$ cat src/rtl/uart_rx_pkg.sv
// Shared UART RX definitions: vote-select encodings and sampler sizing defaults.
package uart_rx_pkg;

  localparam int PRESCALE_W_DEF = 6;
  localparam int MIN_PRESCALE   = 4;

  typedef enum logic [1:0] {
    VOTES_1    = 2'b00,
    VOTES_3    = 2'b01,
    VOTES_5    = 2'b10,
    VOTES_RSVD = 2'b11
  } votes_sel_e;

endpackage

$ cat src/rtl/samp_window_decode.sv
// Registered decode of prescale/votes_sel into the sampling window, done edge,
// vote count and a validity flag. Also reused by the start-bit glitch checker.
module samp_window_decode
  import uart_rx_pkg::*;
#(
  parameter int PRESCALE_W = PRESCALE_W_DEF,
  parameter int MAX_VOTES  = 5
) (
  input  logic                             clk,
  input  logic                             rst,
  input  logic [PRESCALE_W-1:0]            prescale,
  input  logic [1:0]                       votes_sel,
  output logic [PRESCALE_W-1:0]            win_lo,
  output logic [PRESCALE_W-1:0]            win_hi,
  output logic [PRESCALE_W-1:0]            done_edge,
  output logic [$clog2(MAX_VOTES+1)-1:0]   n_votes,
  output logic                             valid,
  output logic                             cfg_err
);

  localparam int CW = $clog2(MAX_VOTES + 1);

  logic [PRESCALE_W-1:0] win_lo_d, win_lo_q, win_hi_d, win_hi_q, done_edge_d, done_edge_q;
  logic [PRESCALE_W-1:0] c_half, k_half;
  logic [CW-1:0]         n_votes_d, n_votes_q;
  logic                  valid_d, valid_q, cfg_err_d, cfg_err_q;
  int                    n_int;

  always_comb begin
    n_int = 1;
    case (votes_sel_e'(votes_sel))
      VOTES_3: n_int = 3;
      VOTES_5: n_int = 5;
      default: n_int = 1;
    endcase
    c_half      = prescale >> 1;
    k_half      = PRESCALE_W'((n_int - 1) / 2);
    win_lo_d    = c_half - k_half;
    win_hi_d    = c_half + k_half;
    // c_half is at most half the prescale range, so done_edge cannot wrap
    done_edge_d = win_hi_d + PRESCALE_W'(1);
    n_votes_d   = CW'(n_int);
    valid_d     = !prescale[0]
                  && (prescale >= PRESCALE_W'(MIN_PRESCALE))
                  && (votes_sel != VOTES_RSVD)
                  && (n_int <= MAX_VOTES)
                  && (done_edge_d < prescale);
    cfg_err_d   = !valid_d;
  end

  always_ff @(posedge clk or negedge rst) begin
    if (!rst) begin
      win_lo_q    <= '0;
      win_hi_q    <= '0;
      done_edge_q <= '0;
      n_votes_q   <= '0;
      valid_q     <= 1'b0;
      cfg_err_q   <= 1'b0;
    end else begin
      win_lo_q    <= win_lo_d;
      win_hi_q    <= win_hi_d;
      done_edge_q <= done_edge_d;
      n_votes_q   <= n_votes_d;
      valid_q     <= valid_d;
      cfg_err_q   <= cfg_err_d;
    end
  end

  assign win_lo    = win_lo_q;
  assign win_hi    = win_hi_q;
  assign done_edge = done_edge_q;
  assign n_votes   = n_votes_q;
  assign valid     = valid_q;
  assign cfg_err   = cfg_err_q;

endmodule

$ cat src/rtl/data_sampling_mv.sv
// Majority-vote UART RX bit sampler with configurable prescale and 1/3/5 votes,
// reporting per-bit noise and unsupported configurations.
module data_sampling_mv
  import uart_rx_pkg::*;
#(
  parameter int PRESCALE_W = PRESCALE_W_DEF,
  parameter int MAX_VOTES  = 5
) (
  input  logic                  clk,
  input  logic                  rst,
  input  logic                  RX_IN,
  input  logic                  data_samp_en,
  input  logic [PRESCALE_W-1:0] prescale,
  input  logic [1:0]            votes_sel,
  input  logic [PRESCALE_W-1:0] edge_cnt,
  output logic                  sampled_bit,
  output logic                  sample_done,
  output logic                  noise_flag,
  output logic                  cfg_err
);

  localparam int CW = $clog2(MAX_VOTES + 1);

  logic [PRESCALE_W-1:0] win_lo, win_hi, done_edge;
  logic [CW-1:0]         n_votes;
  logic                  valid;
  logic [CW-1:0]         ones_d, ones_q, cnt_d, cnt_q;
  logic                  sampled_bit_d, sampled_bit_q, sample_done_d, sample_done_q;
  logic                  noise_flag_d, noise_flag_q;

  samp_window_decode #(
    .PRESCALE_W (PRESCALE_W),
    .MAX_VOTES  (MAX_VOTES)
  ) u_decode (
    .clk       (clk),
    .rst       (rst),
    .prescale  (prescale),
    .votes_sel (votes_sel),
    .win_lo    (win_lo),
    .win_hi    (win_hi),
    .done_edge (done_edge),
    .n_votes   (n_votes),
    .valid     (valid),
    .cfg_err   (cfg_err)
  );

  always_comb begin
    ones_d        = ones_q;
    cnt_d         = cnt_q;
    sampled_bit_d = sampled_bit_q;
    noise_flag_d  = noise_flag_q;
    sample_done_d = 1'b0;
    if (!data_samp_en || !valid) begin
      ones_d = '0;
      cnt_d  = '0;
    end else begin
      if (edge_cnt == win_lo) begin
        ones_d = CW'(RX_IN);
        cnt_d  = CW'(1);
      end else if ((edge_cnt > win_lo) && (edge_cnt <= win_hi)) begin
        ones_d = ones_q + CW'(RX_IN);
        cnt_d  = cnt_q + CW'(1);
      end
      // A bit entered mid-window never collects all its votes, so it is dropped
      if ((edge_cnt == done_edge) && (cnt_q == n_votes)) begin
        sampled_bit_d = ({ones_q, 1'b0} > {1'b0, n_votes});
        noise_flag_d  = (ones_q != '0) && (ones_q != n_votes);
        sample_done_d = 1'b1;
      end
    end
  end

  always_ff @(posedge clk or negedge rst) begin
    if (!rst) begin
      ones_q        <= '0;
      cnt_q         <= '0;
      sampled_bit_q <= 1'b0;
      sample_done_q <= 1'b0;
      noise_flag_q  <= 1'b0;
    end else begin
      ones_q        <= ones_d;
      cnt_q         <= cnt_d;
      sampled_bit_q <= sampled_bit_d;
      sample_done_q <= sample_done_d;
      noise_flag_q  <= noise_flag_d;
    end
  end

  assign sampled_bit = sampled_bit_q;
  assign sample_done = sample_done_q;
  assign noise_flag  = noise_flag_q;

endmodule

$ cat config.mk
export PLATFORM = asap7
export DESIGN_NAME = data_sampling_mv
export DESIGN_NICKNAME = d
export VERILOG_FILES = /design/src/rtl/uart_rx_pkg.sv /design/src/rtl/samp_window_decode.sv /design/src/rtl/data_sampling_mv.sv
export SDC_FILE = /design/constraint.sdc
export NUM_CORES = 1
export LEC_CHECK = 0
export BUFFER_PORTS_ARGS = -buffer_cell BUFx2_ASAP7_75t_R
export CAP_MARGIN = 10
export CORE_ASPECT_RATIO = 2
export CORE_UTILIZATION = 40
export CORNER = TC
export CTS_CLUSTER_DIAMETER = 25
export DETAILED_ROUTE_END_ITERATION = 10
export GPL_TIMING_DRIVEN = 0
export PLACE_DENSITY = 0.59
export SLEW_MARGIN = 20
export SYNTH_ARGS = -nofsm -noshare
export SYNTH_HDL_FRONTEND = slang
export SYNTH_SLANG_ARGS = --single-unit
$ cat constraint.sdc
# times in ps, capacitances in fF
create_clock -name clk -period 340 [get_ports clk]
set_clock_uncertainty 15 [all_clocks]
set_input_delay 34 -clock clk [delete_from_list [all_inputs] [get_ports clk]]
set_output_delay 34 -clock clk [all_outputs]
set_load 1 [all_outputs]
==> reports/qor.csv, run 1 <==
stage,metric,value,unit
floorplanning,core area,74.1,sq um
setup_path,critical path type,input port to register,
setup_path,Crit Reg-Reg Endpoint,ones_q[2]$_DFFE_PN0P_,
finish,nets@finish,285,
finish,"commonest non-fill, non-tap cell in the layout",TIEHIx1,
timing,Hold WS,-1.46,ps
timing,Final Max Tran Viols,0,
timing,RSZ-0062 raised after global routing,false,
drt,DRT iter0 DRCs,12,
timing,final hold vios,1,
timing,worst slew pin tran,130,ps
global_routing,vias in the first global route,1860,
power,Flop pwr share,38.2,%
power,peak supply drop,1580,uV
logic_synthesis,yosys warns,1,
timing,setup TNS,0,ps
clock_network,Clock Sink Count,31,
timing,Fmax achieved,3100,MHz
power,Pint,0.000170,W
logic_synthesis,syn avg cell area,0.150,sq um
timing,Tmin final,323,ps
setup_path,"Max stage delay cell, worst path",FAx1,
logic_synthesis,"Async S/R FF share, synth",100,%
drt,drt via density,5.12,
drt,remaining antenna violation count,0,
power,Sw Share,29.6,%
finish,Final Util,50.4,%
setup_path,worst-path fanout max,4,
setup_path,r2r startpoint,u_decode.win_lo[0]$_DFF_PN0_,
timing,Setup-failing EPs final,0,
power,Switch Pwr,0.0000715,W
floorplanning,Initial Util,40.9,%
drt,drt wl/cell,1.39,um
floorplanning,Site Rows,45,
logic_synthesis,top_reg_cell synth,DFFASRHQNx1,
floorplanning,io pins,22,
power,leakage,24.9,nW
floorplanning,die width,8.16,um
setup_path,critical path launch point type,input port,
place,Final HPWL DP,421,um
setup_path,Worst path top cell family by delay,compound AO/OA/AOI/OAI gates,
setup_path,CP bufs+invs,4,
finish,most frequent cells in the layout,"TIEHIx1 (32), DFFASRHQNx1 (31), BUFx2 (26), INVx1 (25), XNOR2x2 (17)",
clock_network,H-Tree Depth,2,
global_routing,grt ovf,0,
power,Clk pwr share,34.5,%
floorplanning,Die Y,14.3,um
finish,share of cells above drive strength 1,45.1,%
setup_path,"slowest stage delay, CP",55,ps
clock_network,CTS tree,built,
global_routing,first-pass GRT wire length,812,um
min_path,type of the worst min-delay path,input port to async pin,
logic_synthesis,Synth Cell Area,30.4,sq um
setup_path,Worst EP arrival,344,ps
logic_synthesis,sequential share of the synthesized area,38.7,%
clock_network,Clock Latency Late Sink,54,ps
setup_path,Worst Setup End Kind,register,
setup_path,CP Data Required Time,361,ps
global_routing,largest net degree at the start of global routing,32,
drt,Post-route DRC,0,
drt,via count,1822,
timing,Final period util,94.9,%
status,failing checks,negative hold slack,
power,pwr/cell area,6470,nW/um^2
clock_network,"Reg clk slew, reported paths",19,ps
place,port bufs,18,
setup_path,r2r worst-path depth,6,
flow_run,max_cap viols,0,
logic_synthesis,library cells used by synthesis,42,
clock_network,Num CTS Buffers,5,
status,status,"finished, violations left",
clock_network,Root Buffer,BUFx4,
logic_synthesis,synthesized flop and latch total,31,
timing,worst relative slew slack,59.4,%
power,Comb pwr share,27.4,%
finish,antenna cells,0,
drt,First-pass DRT Iterations,3,
clock_network,Max clock buf depth,2,
place,RePlAce Congestion,0.537,
logic_synthesis,synthesized instance count,202,
finish,Layout area overhead,23.0,%
global_routing,GRT Total Usage,5.66,%
setup_path,crit path cell chain,BUFx3 > INVx3 > NAND2x2 > INVx2 > AO21x2 > AND2x4 > XNOR2x1 > OR4x1 > FAx1 > INVx1 > AO221x1 > OA21x2,
setup_path,R2R setup slack,39,ps
floorplanning,DIE AREA,117,sq um
drt,WL final,494,um
[power groups by stage]
stage | combinational [W] | clock (W) | sequential, W
6_report | 0.0000661 | 0.0000833 | 0.0000922
5_1_grt | 0.0000696 | 0.0000884 | 0.0000926
4_1_cts | 0.0000649 | 0.0000848 | 0.0000923
3_5_place_dp | 0.0000636 | 0 | 0.0000945
3_3_place_gp | 0.0000633 | 0 | 0.0000944
2_1_floorplan | 0.0000514 | 0 | 0.0000936
[repair_timing]
action                     in CTS  in global routing
pin swaps                       1                  4
gates cloned                    0                  0
hold endpoints to repair       34                  1
setup endpoints to repair       1                  2
hold buffers                    3                  1
setup buffers                   1                  3
resized for setup               0                  5
[metal layers]
layer / global-route usage (%) / up-vias / wire, um
M1: - / 763 / -
M7: 0 / - / 0
M3: 14.7 / 43 / 321
M6: 0 / 0 / 0
M4: 0.853 / 17 / 10
M5: 3.18 / 0 / 22
M2: 8.13 / 999 / 139
[Yosys cell counts (2+ instances only)]
| library cell | count | share of area [%] |
|---|---|---|
| AOI21x1 | 5 | 1.9 |
| NOR2x1 | 3 | 0.86 |
| AO21x1 | 6 | 1.7 |
| OAI21x1 | 6 | 2.3 |
| AND4x1 | 2 | 0.67 |
| OR3x1 | 5 | 1.4 |
| AO22x1 | 2 | 0.86 |
| OA211x2 | 5 | 1.9 |
| DFFASRHQNx1 | 31 | 39 |
| MAJx2 | 4 | 1.7 |
| NAND2x2 | 2 | 0.96 |
| OR4x1 | 5 | 1.7 |
| OR2x2 | 3 | 0.86 |
| AND3x1 | 5 | 1.4 |
| INVx2 | 2 | 0.38 |
| XNOR2x2 | 17 | 9.0 |
| INVx1 | 27 | 3.9 |
| OA21x2 | 15 | 5.0 |
| XNOR2x1 | 4 | 2.3 |
| NAND2x1 | 4 | 1.2 |
| XOR2x1 | 2 | 1.2 |
| OA221x2 | 2 | 1.5 |
| AND5x1 | 2 | 0.77 |
| BUFx2 | 6 | 1.4 |
| AOI211x1 | 2 | 1.2 |
| AND2x2 | 12 | 3.5 |
| XOR2x2 | 8 | 4.2 |
[how the worst max path moves through the flow]
| stage | from | slack, ps | end | cells after the start |
|---|---|---|---|---|
| detailed placement | votes_sel[1] | -61 | u_decode.valid$_DFF_PN0_ | 12 |
| floorplan | votes_sel[1] | 0.7 | u_decode.valid$_DFF_PN0_ | 11 |
| global placement | votes_sel[1] | -58 | u_decode.valid$_DFF_PN0_ | 12 |
| finish | votes_sel[1] | 17 | u_decode.valid$_DFF_PN0_ | 12 |
| CTS | votes_sel[1] | 0.2 | u_decode.valid$_DFF_PN0_ | 12 |
| global route | votes_sel[1] | 2 | u_decode.valid$_DFF_PN0_ | 12 |
[state kept, by name (all words and copies together) (netlist names)]
register	flops
u_decode.win_hi	5
u_decode.n_votes	3
u_decode.done_edge	6
cnt_q	3
u_decode.win_lo	6
ones_q	3
sampled_bit	1
noise_flag	1
u_decode.valid	1
u_decode.cfg_err	1
sample_done	1
[through the flow]
stage,worst slack (ps),instances,power (W),hold WS (ps),cell area (sq um)
after floorplan,0.735,233,0.000145,-2.16,31.8
after global placement,-58.2,341,0.000158,42.7,35.7
after detailed placement,-60.7,341,0.000158,42.7,35.7
after CTS,0.244,352,0.000242,0.371,36.9
after global routing,1.57,356,0.000251,0.386,37.3
final,17.2,356,0.000242,-1.46,37.3
[kinds of logic after synthesis]
kind of cell / after synthesis / share of synthesized area [%]
AOI/OAI and AO/OA: 49 / 19.5
xor gates and xnor gates: 31 / 16.7
adders and majority gates: 5 / 2.40
buffers and inverters: 38 / 6.72
DFF: 31 / 38.7
other: 1 / 0.144
and+or+nand+nor: 47 / 15.9
[area by class of cell]
cell class              instances  area, sq um
fillers                       410         36.8
clock buffers                   7        0.889
repair buffers                 26         1.98
plain buffers                   8        0.671
inverters                      30         1.43
well taps                      90         2.62
flip-flops and latches         31         11.8
tie cells                      32         1.40
multi-input cells             132         16.6
No activity file was read; power rests on OpenSTA's default activity.
==> run 2: changes to the inputs <==
Settings changed: PLACE_DENSITY 0.59 to 0.56.
Clock period 340 ps to 300 ps, I/O delays scaled along.
==> run 2 against run 1 <==
Effect of this change: the run now ends clean; sequential share of layout area down 1.2 points; power up 16%; sequential power up 13%; critical endpoint unchanged; final cell count up 3.7%; via count up 2.6%; die area unchanged; worst hold slack better by 3.3 ps.
==> reports/qor.csv, run 2 (synthesis gave the netlist of run 1 again) <==
stage,metric,value,unit,change
timing,Hold WS,1.83,ps,+3.28 ps
global_routing,first-pass GRT wire length,887,um,+9.2%
clock_network,Max clock buf depth,2,,unchanged
setup_path,CP Data Required Time,323,ps,-39 ps
place,port bufs,18,,unchanged
finish,Non-Filler Instances,369,,+3.7%
floorplanning,die width,8.16,um,unchanged
setup_path,Worst Setup End Kind,register,,
finish,antenna cells,0,,unchanged
timing,worst relative slew slack,68.1,%,+8.7 points
timing,Final period util,98.6,%,
drt,WL final,524,um,+6.1%
floorplanning,Die Y,14.3,um,unchanged
floorplanning,DIE AREA,117,sq um,unchanged
timing,Setup-failing EPs final,0,,unchanged
place,RePlAce Congestion,0.527,,-1.7%
place,placed instance area,35.8,sq um,+0.33%
drt,via count,1869,,+2.6%
setup_path,crit path cell chain,BUFx12f > INVx8 > NAND2x2 > INVx2 > AO21x2 > AND2x4 > XNOR2x1 > OR4x1 > FAx1 > INVx1 > AO221x1 > OA21x2,,
setup_path,critical path launch point type,input port,,
power,Total Power,0.000281,W,+16%
setup_path,critical path type,input port to register,,
finish,finished layout cell area,38.8,sq um,+4.0%
timing,RSZ-0062 raised after global routing,true,,
clock_network,Clock Sink Count,31,,unchanged
drt,First-pass DRT Iterations,2,,-1
place,placed cell count,341,,unchanged
power,peak supply drop,2010,uV,+27%
floorplanning,Initial Util,40.9,%,unchanged
finish,Layout area overhead,27.9,%,
timing,Tmin final,296,ps,
min_path,type of the worst min-delay path,input port to register,,
clock_network,CTS tree,built,,
floorplanning,Site Rows,45,,unchanged
flow_run,max_cap viols,0,,unchanged
finish,most frequent cells in the layout,"TIEHIx1 (32), BUFx2 (31), DFFASRHQNx1 (31), INVx1 (25), XNOR2x2 (17)",,
drt,Post-route DRC,0,,unchanged
drt,DRT iter0 DRCs,9,,-3
global_routing,largest net degree at the start of global routing,25,,-22%
status,status,"complete, no violations",,
clock_network,Clock Latency Late Sink,54,ps,about the same
global_routing,vias in the first global route,2007,,+7.9%
power,pwr/cell area,7250,nW/um^2,+12%
setup_path,Worst EP arrival,319,ps,-26 ps
floorplanning,core area,74.1,sq um,unchanged
drt,drt via density,5.07,,-1.0%
timing,Final Max Tran Viols,0,,unchanged
clock_network,H-Tree Depth,2,,unchanged
timing,Fmax achieved,3380,MHz,
place,Final HPWL DP,433,um,+2.7%
setup_path,"Max stage delay cell, worst path",FAx1,,
setup_path,R2R setup slack,5,ps,-34 ps
clock_network,Root Buffer,BUFx4,,
floorplanning,io pins,22,,unchanged
finish,"commonest non-fill, non-tap cell in the layout",TIEHIx1,,
finish,share of cells above drive strength 1,47.7,%,+2.6 points
drt,remaining antenna violation count,0,,unchanged
clock_network,"Reg clk slew, reported paths",20,ps,about the same
power,leakage,26.9,nW,+8.1%
setup_path,worst-path fanout max,4,,unchanged
timing,setup TNS,0,ps,unchanged
finish,nets@finish,297,,+4.2%
global_routing,GRT Total Usage,6.15,%,+0.49 points
setup_path,"slowest stage delay, CP",54,ps,about the same
clock_network,Num CTS Buffers,5,,unchanged
global_routing,grt ovf,0,,unchanged
drt,drt wl/cell,1.42,um,+2.3%
finish,fill count,417,,+1.7%
timing,final hold vios,0,,-1
timing,worst slew pin tran,102,ps,-27.8 ps
==> run 2: cell count changes in the layout (fill, tap and decap cells not counted), sizes merged <==
| cell | before | now |
|---|---|---|
| INV | 30 | 31 |
| BUF | 41 | 53 |
==> run 2: cell type report <==
cell class | count | area [sq um] | area share, %
timing repair buffer | 39 | 3.38 | 8.71
clock buffer | 7 | 0.860 | 2.22
clock inverter | 1 | 0.0875 | 0.225
inverter | 30 | 1.53 | 3.94
tie | 32 | 1.40 | 3.60
multi-input combinational | 132 | 16.6 | 42.7
sequential | 31 | 11.8 | 30.3
tap | 90 | 2.62 | 6.76
buffer | 7 | 0.598 | 1.54
==> run 2: layer usage <==
| layer | track usage [%] | routed length, um |
|---|---|---|
| M4 | 1.17 | 17 |
| M3 | 16.5 | 349 |
| M5 | 3.26 | 25 |
| M6 | 0 | 0 |
| M2 | 8.11 | 132 |
| M7 | 0 | 0 |
==> run 2: what timing repair did <==
action	CTS	global route
setup endpoints to repair	2	6
gates resized for setup	10	0
hold buffers	10	0
hold endpoints to repair	37	0
setup buffers	5	6
pin swaps	5	4
==> run 2: worst max-delay path, delay by kind of cell <==
family | cells | cell delay (ps)
adder cells (fa/ha/maj) | 1 | 54
AO/OA/AOI/OAI | 3 | 92
buffers and inverters | 4 | 44
AND/OR/NAND/NOR | 3 | 75
XOR/XNOR | 1 | 21
==> run 2: report_power, final <==
| group | switching [W] | leakage, nW | internal (W) |
|---|---|---|---|
| clock | 0.0000428 | 1.18 | 0.0000538 |
| combinational | 0.0000367 | 20.6 | 0.0000440 |
| sequential | 0.00000639 | 5.14 | 0.0000978 |
==> run 2: through the flow <==
| stage | setup slack (ps) | util [%] |
|---|---|---|
| after floorplan | -32.0 | - |
| after global placement | -97.5 | 48.3 |
| after detailed placement | -101 | 48.3 |
| after CTS | 0.499 | 51.7 |
| after global routing | -2.10 | 52.4 |
| final | 4.08 | 52.4 |
==> run 2: worst paths after layout <==
check / end / start / cells after the start
worst min register to register: sampled_bit$_DFFE_PN0P_ / sampled_bit$_DFFE_PN0P_ / 1
worst max-delay path: u_decode.valid$_DFF_PN0_ / votes_sel[0] / 12
worst min-delay path: ones_q[0]$_DFFE_PN0P_ / RX_IN / 3
max in group asynchronous: u_decode.win_hi[2]$_DFF_PN0_ / rst / 5
worst max register to register: ones_q[2]$_DFFE_PN0P_ / u_decode.win_hi[4]$_DFF_PN0_ / 6
min in group asynchronous: u_decode.win_hi[3]$_DFF_PN0_ / rst / 4
==> run 3: changes to the inputs <==
Settings changed: CELL_PAD_IN_SITES_DETAIL_PLACEMENT set to 1, CELL_PAD_IN_SITES_GLOBAL_PLACEMENT set to 1, PLACE_DENSITY 0.56 to 0.66.
==> run 3 against run 2 <==
Effect of this change: the run now ends with negative setup slack unresolved; flip-flop and latch count is the same; clock-buffer cell count unchanged; worst hold slack got worse by 0.71 ps; sequential share of layout area is 0.26 points higher; global-route usage is 0.18 points higher; register-to-register slack about the same; core utilization decreased by 0.45 points; sequential power is essentially flat; combinational power hardly changed; first-iteration DRC count rose to 4.1 times the previous value; wire length is 7.3% higher; final cell count fell by 0.54%; critical path type unchanged; largest power group unchanged.
==> reports/qor.csv, run 3 (synthesis gave the netlist of run 1 again) <==
stage,metric,value,unit,change
place,DP Worst Slack,-99.0,ps,+2.28 ps
power,Clk pwr share,33.1,%,-1.2 points
clock_network,Num CTS Buffers,5,,unchanged
drt,drt wl/cell,1.53,um,+7.8%
finish,flip-flop and latch area,11.8,sq um,unchanged
finish,"commonest non-fill, non-tap cell in the layout",TIEHIx1,,
clock_network,Max clock buf depth,2,,unchanged
clock_network,Clock Sink Count,31,,unchanged
timing,setup ws final,-4.61,ps,-8.69 ps
global_routing,grt ovf,0,,unchanged
place,Final HPWL DP,473,um,+9.3%
timing,worst slew pin tran,134,ps,+32.1 ps
power,Flop pwr share,37.7,%,+0.7 points
clock_network,H-Tree Depth,2,,unchanged
global_routing,GRT Total Usage,6.33,%,+0.18 points
timing,Hold WS,1.11,ps,-0.711 ps
drt,via count,1907,,+2.0%
drt,DRT iter0 DRCs,37,,+28
drt,WL final,562,um,+7.3%
global_routing,vias in the first global route,1979,,-1.4%
finish,nets@finish,295,,-0.67%
min_path,type of the worst min-delay path,input port to register,,
finish,finished layout cell area,38.5,sq um,-0.86%
clock_network,"Reg clk slew, reported paths",20,ps,about the same
status,failing checks,negative setup slack,,
floorplanning,io pins,22,,unchanged
setup_path,CP Data Required Time,323,ps,about the same
place,RePlAce Congestion,0.533,,+1.0%
setup_path,Worst Setup End Kind,register,,
setup_path,worst-path fanout max,4,,unchanged
drt,Post-route DRC,0,,unchanged
clock_network,Clock Latency Late Sink,55,ps,about the same
place,placed instance area,35.8,sq um,unchanged
drt,M3 wire length,383,um,+9.7%
finish,area of the multi-input gates,16.6,sq um,unchanged
timing,Tmin final,305,ps,+8.69 ps
finish,Layout area overhead,26.8,%,
finish,Non-Filler Instances,367,,-0.54%
timing,Final Max Tran Viols,0,,unchanged
timing,RSZ-0062 raised after global routing,true,,
status,status,"finished, violations left",,
power,leakage,26.5,nW,-1.6%
setup_path,critical path type,input port to register,,
power,Pint,0.000190,W,-2.9%
drt,M4 WL,12,um,-29%
floorplanning,die width,8.16,um,unchanged
power,peak supply drop,1600,uV,-20%
floorplanning,Initial Util,40.9,%,unchanged
clock_network,CTS tree,built,,
floorplanning,Site Rows,45,,unchanged
timing,Setup-failing EPs final,1,,+1
timing,Final period util,102,%,+2.9 points
setup_path,critical path launch point type,input port,,
power,Total Power,0.000276,W,-1.8%
drt,M2 wire length,136,um,+3.0%
power,Switch Pwr,0.0000865,W,+0.77%
finish,most frequent cells in the layout,"TIEHIx1 (32), DFFASRHQNx1 (31), BUFx2 (30), INVx1 (25), XNOR2x2 (17)",,
global_routing,first-pass GRT wire length,893,um,+0.68%
drt,drt via density,5.20,,+2.6%
floorplanning,core area,74.1,sq um,unchanged
finish,fill count,534,,+28%
power,pwr/cell area,7180,nW/um^2,-0.91%
flow_run,max_cap viols,0,,unchanged
finish,share of cells above drive strength 1,47.3,%,-0.38 points
clock_network,Root Buffer,BUFx4,,
power,Comb pwr share,29.2,%,+0.5 points
drt,remaining antenna violation count,0,,unchanged
finish,antenna cells,0,,unchanged
place,placed cell count,341,,unchanged
drt,First-pass DRT Iterations,3,,+1
floorplanning,DIE AREA,117,sq um,unchanged
timing,Fmax achieved,3280,MHz,-2.9%
floorplanning,Die Y,14.3,um,unchanged
place,port bufs,18,,unchanged
timing,worst relative slew slack,58.1,%,-10 points
power,Sw Share,31.3,%,+0.79 points
timing,final hold vios,0,,unchanged
global_routing,largest net degree at the start of global routing,32,,+28%
setup_path,Worst EP arrival,327,ps,+9 ps
## run 3: changes by cell type in the layout (fill, tap and decap cells not counted)
cell     previous run  this run
BUFx10              0         1
BUFx12f             2         1
BUFx2              31        30
BUFx6f              1         2
BUFx8               2         0
## run 3: layout make-up
cell class	count	share of cell area, %
tie	32	3.64
multi-input combinational	132	43.1
buffer	7	1.55
clock buffer	7	2.05
inverter	30	3.98
sequential	31	30.5
clock inverter	1	0.227
tap	90	6.82
timing repair buffer	37	8.11
## run 3: path summary, 6_finish.rpt
path,from,endpoint,slack (ps),cells after the start
max reg2reg,u_decode.win_hi[4]$_DFF_PN0_,ones_q[2]$_DFFE_PN0P_,6,6
min in group asynchronous,rst,noise_flag$_DFFE_PN0P_,7,3
min,RX_IN,ones_q[0]$_DFFE_PN0P_,1,3
max,votes_sel[1],u_decode.valid$_DFF_PN0_,-5,12
max in group asynchronous,rst,ones_q[1]$_DFFE_PN0P_,228,3
min reg2reg,sampled_bit$_DFFE_PN0P_,sampled_bit$_DFFE_PN0P_,42,1
## run 3: power by group through the flow
stage	clock, W	combinational (W)	sequential (W)
6_report	0.0000915	0.0000808	0.000104
5_1_grt	0.0000969	0.0000847	0.000105
4_1_cts	0.0000937	0.0000766	0.000105
3_5_place_dp	0	0.0000732	0.000107
3_3_place_gp	0	0.0000727	0.000107
2_1_floorplan	0	0.0000585	0.000106
## run 3: repair_timing
action	in CTS	in global routing
hold buffers	7	1
hold endpoints to repair	36	1
setup buffers	4	7
pin swaps	4	5
gates resized for setup	6	3
setup endpoints to repair	2	5
## run 3: through the flow
| stage | util (%) | TNS, ps |
|---|---|---|
| finish | 51.9 | -4.61 |
| global route | 51.9 | -10.8 |
| CTS | 50.7 | 0 |
| detailed placement | 48.3 | -214 |
| global placement | 48.3 | -215 |
| floorplan | - | -56.0 |
## run 3: per-layer routing
metal | up-vias | share of wire (%) | global-route usage (%)
M4 | 21 | 2.1 | 1.17
M5 | 0 | 5.2 | 3.61
M3 | 40 | 68 | 17.4
M6 | 0 | 0 | 0
M7 | - | 0 | 0
M1 | 783 | - | -
M2 | 1063 | 24 | 7.66
## run 3: critical path, cell delays in order
cell and delay (ps):
BUFx6f 16, INVx5 8, NAND2x2 13, INVx2 9, AO21x2 27, AND2x4 20, XNOR2x1 21, OR4x1 47
FAx1 57, INVx1 15, AO221x1 36, OA21x2 26
